## src/rtl/mips_pkg.sv

```systemverilog
// Shared definitions for the 5-stage MIPS pipeline: opcodes, forward-select
// encodings and the hazard stall-cause record.
package mips_pkg;

  localparam int unsigned REG_AW_DEF = 5;

  localparam logic [5:0] OP_RTYPE = 6'h00;
  localparam logic [5:0] OP_BEQ   = 6'h04;
  localparam logic [5:0] OP_BNE   = 6'h05;
  localparam logic [5:0] OP_LW    = 6'h23;
  localparam logic [5:0] OP_SW    = 6'h2b;
  localparam logic [5:0] FN_MULT  = 6'h18;
  localparam logic [5:0] FN_DIV   = 6'h1a;

  // D-stage selects use RF/E/M/MD; E-stage selects use RF/W/M (W shares 01).
  localparam logic [1:0] FWD_RF = 2'b00;
  localparam logic [1:0] FWD_E  = 2'b01;
  localparam logic [1:0] FWD_W  = 2'b01;
  localparam logic [1:0] FWD_M  = 2'b10;
  localparam logic [1:0] FWD_MD = 2'b11;

  typedef struct packed {
    logic load_use;
    logic branch_alu;
    logic branch_load;
    logic md_raw;
    logic md_waw;
    logic md_struct;
  } stall_cause_t;

endpackage

```

## src/rtl/md_scoreboard.sv

```systemverilog
// Countdown scoreboard for the single outstanding multi-cycle mul/div op:
// latency counter, busy flag, destination capture and completion pulse.
module md_scoreboard
  import mips_pkg::*;
#(
  parameter int unsigned REG_AW = REG_AW_DEF,
  parameter int unsigned MD_LAT = 4
) (
  input  logic              clk,
  input  logic              reset,
  input  logic              issue,
  input  logic [REG_AW-1:0] issue_dest,
  output logic              md_busy,
  output logic              md_done,
  output logic [REG_AW-1:0] md_dest
);

  logic [3:0] count;

  always_ff @(posedge clk) begin
    if (reset) begin
      count   <= '0;
      md_busy <= 1'b0;
      md_dest <= '0;
    end else if (issue) begin
      count   <= 4'(MD_LAT);
      md_busy <= 1'b1;
      md_dest <= issue_dest;
    end else if (md_busy) begin
      count <= count - 4'd1;
      if (count == 4'd1) begin
        md_busy <= 1'b0;
      end
    end
  end

  // Gated by reset so an op discarded mid-flight never shows a completion.
  assign md_done = md_busy & (count == 4'd1) & ~reset;

endmodule

```

## src/rtl/hazard_scoreboard_unit.sv

```systemverilog
// Hazard unit for the 5-stage MIPS pipeline with a multi-cycle MD unit.
// Optional performance counters are built when HAZARD_PERF_CNT_EN is defined.
module hazard_scoreboard_unit
  import mips_pkg::*;
#(
  parameter int unsigned REG_AW = REG_AW_DEF,
  parameter int unsigned MD_LAT = 4
`ifdef HAZARD_PERF_CNT_EN
  ,
  parameter int unsigned CNT_W  = 32
`endif
) (
  input  logic              clk,
  input  logic              reset,
  input  logic [REG_AW-1:0] rs_d,
  input  logic [REG_AW-1:0] rt_d,
  input  logic              use_rs_d,
  input  logic              use_rt_d,
  input  logic              branch_d,
  input  logic              md_d,
  input  logic [REG_AW-1:0] wr_addr_d,
  input  logic              wr_en_d,
  input  logic [REG_AW-1:0] rs_e,
  input  logic [REG_AW-1:0] rt_e,
  input  logic [REG_AW-1:0] wr_addr_e,
  input  logic [REG_AW-1:0] wr_addr_m,
  input  logic [REG_AW-1:0] wr_addr_w,
  input  logic              wr_en_e,
  input  logic              wr_en_m,
  input  logic              wr_en_w,
  input  logic              load_e,
  input  logic              load_m,
  output logic [1:0]        forward_a_d,
  output logic [1:0]        forward_b_d,
  output logic [1:0]        forward_a_e,
  output logic [1:0]        forward_b_e,
  output logic              stall_f,
  output logic              stall_d,
  output logic              flush_e,
  output logic              md_busy,
  output logic              md_done,
  output logic [REG_AW-1:0] md_dest
`ifdef HAZARD_PERF_CNT_EN
  ,
  output logic [CNT_W-1:0]  stall_cycles,
  output logic [CNT_W-1:0]  load_use_cycles,
  output logic [CNT_W-1:0]  md_stall_cycles
`endif
);

  stall_cause_t cause;
  logic         stall;
  logic         md_pend;
  logic         md_issue;

  function automatic logic hit(input logic [REG_AW-1:0] a, input logic [REG_AW-1:0] b);
    return (a == b) && (a != '0);
  endfunction

  function automatic logic [1:0] fwd_d_sel(
    input logic [REG_AW-1:0] src,
    input logic [REG_AW-1:0] dst_e, input logic en_e,
    input logic [REG_AW-1:0] dst_m, input logic en_m,
    input logic [REG_AW-1:0] dst_md, input logic done
  );
    if (en_e && hit(src, dst_e))       return FWD_E;
    else if (en_m && hit(src, dst_m))  return FWD_M;
    else if (done && hit(src, dst_md)) return FWD_MD;
    else                               return FWD_RF;
  endfunction

  function automatic logic [1:0] fwd_e_sel(
    input logic [REG_AW-1:0] src,
    input logic [REG_AW-1:0] dst_m, input logic en_m,
    input logic [REG_AW-1:0] dst_w, input logic en_w
  );
    if (en_m && hit(src, dst_m))      return FWD_M;
    else if (en_w && hit(src, dst_w)) return FWD_W;
    else                              return FWD_RF;
  endfunction

  always_comb begin
    cause       = '0;
    stall       = 1'b0;
    md_pend     = 1'b0;
    forward_a_d = FWD_RF;
    forward_b_d = FWD_RF;
    forward_a_e = FWD_RF;
    forward_b_e = FWD_RF;
    if (!reset) begin
      md_pend = md_busy & ~md_done;

      cause.load_use    = load_e & wr_en_e &
                          ((use_rs_d & hit(rs_d, wr_addr_e)) | (use_rt_d & hit(rt_d, wr_addr_e)));
      cause.branch_alu  = branch_d & wr_en_e & ~load_e &
                          ((use_rs_d & hit(rs_d, wr_addr_e)) | (use_rt_d & hit(rt_d, wr_addr_e)));
      cause.branch_load = branch_d & load_m &
                          ((use_rs_d & hit(rs_d, wr_addr_m)) | (use_rt_d & hit(rt_d, wr_addr_m)));
      cause.md_raw      = md_pend &
                          ((use_rs_d & hit(rs_d, md_dest)) | (use_rt_d & hit(rt_d, md_dest)));
      cause.md_waw      = md_pend & wr_en_d & hit(wr_addr_d, md_dest);
      cause.md_struct   = md_pend & md_d;
      stall             = |cause;

      if (branch_d) begin
        forward_a_d = fwd_d_sel(rs_d, wr_addr_e, wr_en_e, wr_addr_m, wr_en_m, md_dest, md_done);
        forward_b_d = fwd_d_sel(rt_d, wr_addr_e, wr_en_e, wr_addr_m, wr_en_m, md_dest, md_done);
      end
      forward_a_e = fwd_e_sel(rs_e, wr_addr_m, wr_en_m, wr_addr_w, wr_en_w);
      forward_b_e = fwd_e_sel(rt_e, wr_addr_m, wr_en_m, wr_addr_w, wr_en_w);
    end
  end

  assign stall_f  = stall;
  assign stall_d  = stall;
  assign flush_e  = stall;
  assign md_issue = md_d & ~stall & ~reset;

  md_scoreboard #(
    .REG_AW (REG_AW),
    .MD_LAT (MD_LAT)
  ) u_md_scoreboard (
    .clk        (clk),
    .reset      (reset),
    .issue      (md_issue),
    .issue_dest (wr_addr_d),
    .md_busy    (md_busy),
    .md_done    (md_done),
    .md_dest    (md_dest)
  );

`ifdef HAZARD_PERF_CNT_EN
  logic md_stall;
  assign md_stall = cause.md_raw | cause.md_waw | cause.md_struct;

  always_ff @(posedge clk) begin
    if (reset) begin
      stall_cycles    <= '0;
      load_use_cycles <= '0;
      md_stall_cycles <= '0;
    end else begin
      if (stall && (stall_cycles != '1)) begin
        stall_cycles <= stall_cycles + CNT_W'(1);
      end
      if (cause.load_use && (load_use_cycles != '1)) begin
        load_use_cycles <= load_use_cycles + CNT_W'(1);
      end
      if (md_stall && (md_stall_cycles != '1)) begin
        md_stall_cycles <= md_stall_cycles + CNT_W'(1);
      end
    end
  end
`endif

endmodule

```

## config.mk

```make
export PLATFORM = asap7
export DESIGN_NAME = hazard_scoreboard_unit
export DESIGN_NICKNAME = d
export VERILOG_FILES = /design/src/rtl/mips_pkg.sv /design/src/rtl/md_scoreboard.sv /design/src/rtl/hazard_scoreboard_unit.sv
export SDC_FILE = /design/constraint.sdc
export NUM_CORES = 1
export LEC_CHECK = 0
export ABC_AREA = 1
export BUFFER_PORTS_ARGS = -buffer_cell BUFx2_ASAP7_75t_R
export CAP_MARGIN = 0
export CORE_UTILIZATION = 54
export CORNER = WC
export DETAILED_ROUTE_END_ITERATION = 16
export GPL_TIMING_DRIVEN = 0
export PLACE_DENSITY = 0.87
export SETUP_SLACK_MARGIN = 5.0
export SYNTH_ARGS = -nofsm -noshare
export SYNTH_HDL_FRONTEND = slang
export SYNTH_SLANG_ARGS = --single-unit
```

## constraint.sdc

```tcl
# times in ps, capacitances in fF
create_clock -name clk -period 490 [get_ports clk]
set_clock_uncertainty 15 [all_clocks]
set_input_delay 49 -clock clk [delete_from_list [all_inputs] [get_ports clk]]
set_output_delay 49 -clock clk [all_outputs]
set_load 2 [all_outputs]
```

Word-level counts from Yosys, hierarchy flattened
Cells that the tools add are included.
Storage, ports and cells
  output and inout bits: 18
  logic and storage cells: 97
  bits of input ports: 52
  register bits: 10
Cells by class
  reductions and logical operators: 29
  bitwise gates (word level): 29
  $add $sub $neg: 1
  multiplexer cells: 22
  eq/ne operators: 12
Operator list (count)
  5-bit equality test: 11
  2-bit two-way mux: 14
  5-bit nonzero test: 5
  1-bit bitwise AND: 22
  1-bit logical AND: 21
  1-bit two-way mux: 6
  3-bit two-way mux: 2
  6-bit OR reduction: 1
  4-bit by 1-bit equality test with 1-bit output, second input constant: 1
  1-bit NOT: 4
  4-bit by 1-bit subtractor with 4-bit output, second input constant: 1
  1-bit bitwise OR: 3
  2-bit nonzero test: 1
  2-bit OR reduction: 1

Depth between registers and ports, before layout
Gate-level depths: netlist (run 1).
  word-level depth: 13
  mapped depth: 11
  mapped depth without buffers: 10

Hierarchy
Synthesis (run 1) repeated with hierarchy kept, for this count alone.
Second synthesis, totals
  cells, all modules: 214
  area total of the unflattened synthesis: 25.807 um^2
By module, submodules not included
  hazard_scoreboard_unit: seq. area each 0.000 um^2, cells an instance 166, instances 1, area an instance 19.289 um^2
  md_scoreboard: seq. area each 2.916 um^2, cells an instance 48, instances 1, area an instance 6.517 um^2

Worst setup path after synthesis (run 1)
OpenSTA, ideal clock, no wires.
  kind: register -> output
  start: register u_md_scoreboard.md_dest[4]
  end: output stall_d
  data required time: 426.0 ps
  setup slack: -7.5 ps
  arrival time: 433.5 ps
  stages on the path, launching flop included: 11
  buffers on the path: 2
  path through: DFFHQNx1 > BUFx6f > XOR2x2 > AND2x2 > NAND2x1 > NOR2x1 > AOI21x1 > AOI21x1 > NOR2x1 > NOR2x1 > BUFx2
Between the ends
  cells in the longest elaborated chain, start to end: 7
  elaborated cells on any way between the ends: 13
  classes of those cells: 3 x eq/ne; 1 x mux; 5 x bitwise; 4 x reduce/logical
RTL lines
  start, declared: line md_scoreboard.sv:15  | output logic [REG_AW-1:0] md_dest
  start signal, assigned: line md_scoreboard.sv:28  | md_dest <= issue_dest;
  5-bit equality test: line hazard_scoreboard_unit.sv:57  | return (a == b) && (a != '0);
  1-bit logical AND: line hazard_scoreboard_unit.sv:57
  1-bit bitwise AND: line hazard_scoreboard_unit.sv:100  | ((use_rs_d & hit(rs_d, md_dest)) | (use_rt_d & hit(rt_d, md_dest)));
  1-bit bitwise OR: line hazard_scoreboard_unit.sv:100
  1-bit bitwise AND: line hazard_scoreboard_unit.sv:99  | cause.md_raw = md_pend &
  6-bit OR reduction (*): line hazard_scoreboard_unit.sv:103  | stall = |cause;
  1-bit two-way mux (*): line hazard_scoreboard_unit.sv:90  | if (!reset) begin
  end, declared: line hazard_scoreboard_unit.sv:38  | output logic stall_d,
Every way passes the cells marked *; elsewhere a longest branch is shown, timed or not.

Final worst setup path (run 1)
  start: register u_md_scoreboard.md_dest[4]
  end: output stall_f
Between the ends
  cells in the longest elaborated chain, start to end: 7
  elaborated cells on any way between the ends: 13
  classes of those cells: 3 x eq/ne; 1 x mux; 5 x bitwise; 4 x reduce/logical
RTL lines
  5-bit equality test: line hazard_scoreboard_unit.sv:57
  1-bit logical AND: line hazard_scoreboard_unit.sv:57
  1-bit bitwise AND: line hazard_scoreboard_unit.sv:100
  1-bit bitwise OR: line hazard_scoreboard_unit.sv:100
  1-bit bitwise AND: line hazard_scoreboard_unit.sv:99
  6-bit OR reduction (*): line hazard_scoreboard_unit.sv:103
  1-bit two-way mux (*): line hazard_scoreboard_unit.sv:90
  end, declared: line hazard_scoreboard_unit.sv:37  | output logic stall_f,
Marked as above.

==> results of run 1 <==
routing by layer:
layer,wire length [um],up-vias,share of wire
M7,0,-,0
M6,0,0,0
M5,26,0,0.040
M4,81,27,0.12
M3,326,141,0.50
M2,221,1275,0.34
M1,-,1024,-
per-stage QoR:
stage          total power [uW]  setup TNS, ps   util  worst slack [ps]  area, um2
2_1_floorplan              73.3              0      -              29.0       31.7
6_report                    103           -133  0.694             -28.2       39.9
3_3_place_gp               86.4          -6.28  0.661             -3.16       38.0
4_1_cts                    99.7          -89.3  0.678             -30.5       39.0
3_5_place_dp               87.4          -14.0  0.661             -7.01       38.0
5_1_grt                     106           -344  0.694             -42.6       39.9
area by class of cell:
class / count / area (um2)
flip-flops and latches: 10 / 2.92
multi-input cells: 211 / 25.9
plain buffers: 10 / 1.21
inverters: 39 / 1.71
well taps: 56 / 1.63
clock buffers: 3 / 0.219
repair buffers: 81 / 6.42
fillers: 285 / 17.6
Yosys cell counts (all sizes together) (4+ instances only):
| cell type | instances |
|---|---|
| DFFHQN | 10 |
| XOR2 | 33 |
| OAI21 | 10 |
| AND3 | 7 |
| AO21 | 4 |
| AND2 | 11 |
| INV | 39 |
| AOI21 | 11 |
| NAND2 | 27 |
| NAND3 | 19 |
| XNOR2 | 24 |
| NOR3 | 6 |
| NOR2 | 39 |
| BUF | 13 |
cell usage in the layout (no fill, tap or decap):
| cell | instances |
|---|---|
| BUFx2 | 74 |
| INVx1 | 39 |
| NOR2x1 | 36 |
| XOR2x2 | 33 |
| NAND2x1 | 25 |
| XNOR2x2 | 24 |
| NAND3x1 | 19 |
| BUFx6f | 12 |
| AOI21x1 | 11 |
| AND2x2 | 10 |
| OAI21x1 | 10 |
| DFFHQNx1 | 10 |
| BUFx3 | 8 |
| AND3x1 | 7 |
| NOR3x1 | 6 |
| AO21x1 | 4 |
| NOR2x2 | 3 |
| OR3x1 | 3 |
| OR4x1 | 3 |
| OA21x2 | 3 |
| OA211x2 | 3 |
| NAND2x2 | 2 |
| OR5x1 | 2 |
| AND5x1 | 2 |
| AO22x2 | 2 |
| AND4x2 | 1 |
| AND2x4 | 1 |
| AND4x1 | 1 |
kinds of logic (layout without fill, tap and decap cells):
group | Yosys count | after routing | synth area share
and+or+nand+nor | 121 | 121 | 0.403
xor gates and xnor gates | 57 | 57 | 0.289
buffers and inverters | 52 | 133 | 0.0980
AOI/OAI and AO/OA | 33 | 33 | 0.118
DFF | 10 | 10 | 0.0920
critical path: stages, from the launching register on:
cell and delay [ps]:
DFFHQNx1 82, BUFx6f 37, XOR2x2 54, AND2x4 31, NAND2x2 11, NOR2x1 22
AOI21x1 20, AOI21x1 28, NOR2x2 25, NOR2x1 27, BUFx3 33, BUFx6f 23
sequential cells by signal, indices dropped and copies added (netlist names):
register	count
u_md_scoreboard.md_dest	5
u_md_scoreboard.count	4
u_md_scoreboard.md_busy	1
power by group through the flow:
stage / sequential [uW] / clock (uW) / combinational (uW)
after floorplan: 24.5 / 0 / 48.8
after global placement: 24.7 / 0 / 61.7
after detailed placement: 24.7 / 0 / 62.7
after CTS: 24.0 / 11.1 / 64.6
after global routing: 24.0 / 12.2 / 70.0
final: 24.0 / 11.2 / 67.5
what timing repair did:
| action | 4_1_cts | 5_1_grt |
|---|---|---|
| setup endpoints to repair | 6 | 7 |
| hold buffers | 0 | 0 |
| setup buffers | 6 | 11 |
| pin swaps | 7 | 14 |
| resized for setup | 13 | 8 |
final timing paths:
path,end,depth (start not counted),slack [ps],from
hold / removal,u_md_scoreboard.md_dest[1],3,18,wr_addr_d[1]
hold reg to reg,u_md_scoreboard.md_dest[3],2,87,u_md_scoreboard.md_dest[3]
setup / recovery,stall_f,11,-28,u_md_scoreboard.md_dest[4]
setup reg to reg,u_md_scoreboard.count[3],13,-18,u_md_scoreboard.md_dest[4]
==> impl_results.md, run 1 <==
* Outcome: complete, but fails checks
* Failing checks: negative setup slack
* CTS tree: done
* I/O pin total at 70
* CTS HTree Levels at 1
* Layout area overhead at 26.1%
* Instance count of the mapped netlist at 273
* Setup Viol. Count Final at 12
* Worst-margin pin slew at 144 ps
* DRC viols at 0
* GR Overflow Total at 0
* Initial Util at 0.550
* #FFs+latches synth at 10
* Yosys top cell by area: XOR2x2
* Sw Pwr at 39.8 uW
* DP Cell Count at 393
* DR iter-0 viols at 25
* RSZ-0062 raised after global routing: true
* Die Y at 9.66 um
* Clock Latency Late Sink at 59 ps
* Total internal power at 62.3 uW
* Site Rows at 28
* Synth Cell Area at 31.7 um2
* Post-synth ARST share at 0
* Switch share at 0.388
* HP Class: input port to flop
* Layout cell share with drive strength beyond 1 at 0.497
* Power share of the clock group at 0.109
* Rel. slew slack at 0.549
* Final worst path period share at 1.06
* Finished Layout Cells at 410
* GRT M2 Usage at 0.165
* Final ANT Viol Nets at 0
* Power per cell area at 2570 nW/um2
* Antenna Cells at 0
* Max Slew Vio Count at 0
* M4 Usage GRT at 0.0454
* Primary FF master, synth: DFFHQNx1
* Yosys Warn Count at 1
* # clock sinks at 10
* Netlist cell types at 26
* DR pass1 iterations at 4
* Syn Nets at approximately 330
* GR peak layer: M3
* Ranking of synthesized cells by area: XOR2x2, XNOR2x2, NOR2x1
* Worst vdd ir at 0.759 mV
* Core ar. at 57.6 um2
* Nets at between 400 and 500
* Total track usage at 0.0867
* Largest net degree at the start of global routing at 9
* I/O Buffers at 64
* Clock buffer depth at 2
* Crit path arrival time at 454 ps
* Final Hold Fails at 0
* Combinational Power Share at 0.657
* Critical Path End Type: output port
* Worst Path Class, Setup: flop to output port
* Clk pin slew, worst setup/hold paths at 30 ps
* Vias per cell at between 6 and 7
* Final worst setup slack at -28.2 ps
* Hold Slack at ~18 ps
* Final RePlAce weighted congestion at about 0.56
* Sequential Power Share at 0.233
* Sequential area share after synthesis at 0.0920
* Critical Path Start Type: flop
* HPWL Detailed at 555 um
* First-pass GRT wire length at 1010 um
* Syn Area/Cell at 0.116 um2
* Width of the die at 9.66 um
* CP Max Fanout at 6
* Total wire length at 656 um
* M3 usage at 0.187
* CTS Buf Count at 3
* Leakage at 0.468 uW
* Tmin final at 518 ps
* Max-cap violation count at 0
* WL/cell at about 1.6 um
* Root buf cell: BUFx2
* Max Fclk at 1.93 GHz
* Die ar. at 93.3 um2
* Vias in the first global route at 2,392
* Yosys top cell area share at 0.167
* Via count at 2,467
* Worst path required time at 426 ps
Note: power is estimated with default switching activity, not from simulation.
==> run 2, diff against run 1 <==
Settings changed: CORE_ASPECT_RATIO set to 1.1.
==> run 2 against run 1 <==
  * The run still ends with negative setup slack unresolved
  * Hold slack worse by 2.4 ps
  * Setup slack worse by 4.0 ps
  * Routed wire length down 2.9%
  * Critical path depth unchanged
  * Combinational power down 2%
  * Non-clock buffer count down 1
  * Critical path type unchanged
  * Largest cell class unchanged
  * Highest routed layer unchanged
==> impl_results.md, run 2 (synthesis gave the netlist of run 1 again) <==
* Nets at 407
* WL/cell at between 1.5 and 2 um
* Worst Path Class, Setup: flop to output port
* Max Slew Vio Count at 0
* HP Class: input port to flop
* Hold Crit Depth at 3
* CTS Buf Count at 3
* I/O Buffers at 64
* Most frequent cells in the layout: BUFx2, INVx1, NOR2x1
* HPWL Detailed at 551 um
* Vias in the first global route at approximately 2,400
* Die Y at about 10 um
* RSZ-0062 raised after global routing: true
* Clock Latency Late Sink at 61 ps
* DRC viols at 0
* # clock sinks at 10
* GR Overflow Total at 0
* Crit path largest cell delay at 85 ps
* Worst vdd ir at 0.815 mV
* Power per cell area at 2640 nW/um2
* Max Fclk at 1.92 GHz
* Top register by number of flip-flops: u_md_scoreboard.md_dest
* Layout area overhead at 25.7%
* Core ar. at 56.7 um2
* Final worst setup slack at -32.1 ps
* Crit-path leading delay family: simple AND/OR/NAND/NOR gates
* Site Rows at 29
* Die ar. at 93.3 um2
* Layout fillers at 311
* DR pass1 iterations at 4
* Initial Util at 0.559
* Fin area at 39.8 um2
* Max FFs per register at 5
* Root buf cell: BUFx2
* Final Power at 105 uW
* Total track usage at 0.0867
* Final ANT Viol Nets at 0
* Setup Viol. Count Final at 4
* Largest net degree at the start of global routing at 9
* Worst reg-to-reg setup slack at 30 ps
* Critical Path End Type: output port
* Outcome: complete, but fails checks
* Fin Setup TNS at -83.6 ps
* Final Hold Fails at 0
* Worst Hold Path EP: u_md_scoreboard.md_dest[0]
* Rel. slew slack at 0.605
* Vias per cell at just under 6
* Hold Slack at 15.4 ps
* Total wire length at 637 um
* Critical Path Start Type: flop
* Reg2reg end: u_md_scoreboard.md_dest[1]
* Post-CTS Hold Buffers at 0
* Worst-margin pin slew at roughly 130 ps
* Final worst path period share at 1.07
* Width of the die at approximately 9.3 um
* Reg-to-Reg Start: u_md_scoreboard.md_dest[4]
* Clk pin slew, worst setup/hold paths at 34 ps
* R2R cell count at 12
* CTS tree: done
* Tmin final at 522 ps
* Slowest CP cell: DFFHQNx1
* Antenna Cells at 0
* I/O pin total at 70
* Leakage at 0.461 uW
* Multi-input combinational cell area at 25.7 um2
* Crit path arrival time at around 460 ps
* Layout cell share with drive strength beyond 1 at 0.492
* First-pass GRT wire length at about 1100 um
* Clock buffer depth at 2
* DR iter-0 viols at 47
* Hold Path Origin: wr_addr_d[0]
* Final RePlAce weighted congestion at 0.510
* Storage cell area at just under 3 um2
* Cell Chain, Critical Path: BUFx6f -> XOR2x2 -> AND2x2 -> NAND2x1 -> NOR2x1 -> AOI21x1 -> AOI21x1 -> NOR2x2 -> NOR2x1 -> BUFx3 -> BUFx6f
* Max-cap violation count at 0
* Failing checks: negative setup slack
* Via count at 2,454
* Worst path required time at 426 ps
* Biggest registers after layout: u_md_scoreboard.md_dest: 5 flops, u_md_scoreboard.count: 4 flops, u_md_scoreboard.md_busy: 1 flops
* CP Max Fanout at 6
* Area after DPL at between 30 and 40 um2
* Commonest non-fill, non-tap cell in the layout: BUFx2
* Bufs and invs on worst path at 3
* CTS HTree Levels at 1
==> run 2: power by group <==
part / internal (uW) / total [uW] / switching (uW) / leakage, uW
sequential: 22.0 / 23.9 / 1.89 / 0.0276
combinational: 34.9 / 66.3 / 31.0 / 0.429
clock: 7.76 / 15.1 / 7.29 / 0.00471
total: 64.7 / 105 / 40.2 / 0.461
==> run 2: tightest hold or removal path: cells and delay by family <==
| kind | cells | cell delay [ps] |
|---|---|---|
| buffers and inverters | 1 | 29 |
| AND/OR/NAND/NOR | 1 | 23 |
| AO/OA/AOI/OAI | 1 | 13 |
==> run 2: worst max path at each step <==
stage	start	end	slack, ps	depth (start not counted)
2_1_floorplan	u_md_scoreboard.md_dest[4]	stall_d	29	10
3_3_place_gp	u_md_scoreboard.md_dest[4]	stall_f	-5	11
3_5_place_dp	u_md_scoreboard.md_dest[4]	stall_d	-12	11
4_1_cts	u_md_scoreboard.md_dest[4]	stall_f	-35	11
5_1_grt	u_md_scoreboard.md_dest[4]	stall_f	-51	11
6_report	u_md_scoreboard.md_dest[4]	stall_f	-32	11
==> run 2: cell type report <==
class,instances,share of cell area
Multi-Input combinational cell,211,0.646
Timing Repair Buffer,80,0.157
Buffer,10,0.0304
Sequential cell,10,0.0732
Clock buffer,4,0.00842
Tap cell,58,0.0425
Inverter,39,0.0428
==> run 2: stage by stage <==
step	utilization	setup WS (ps)	std cells
2_1_floorplan	-	29.0	273
3_3_place_gp	0.672	-4.82	395
3_5_place_dp	0.672	-12.4	395
4_1_cts	0.696	-35.4	409
5_1_grt	0.703	-50.8	412
6_report	0.703	-32.1	412
==> run 2: what timing repair did <==
action,4_1_cts,5_1_grt
endpoints found under the setup margin,7,9
resized for setup,11,3
setup buffers,13,3
pin swaps,9,7
==> run 2: layer usage <==
metal,GRT usage,share of wire,routed length (um)
M2,0.165,0.34,215
M3,0.197,0.52,329
M4,0.0257,0.093,59
M5,0.0281,0.052,33
M6,0,0,0
M7,0,0,0
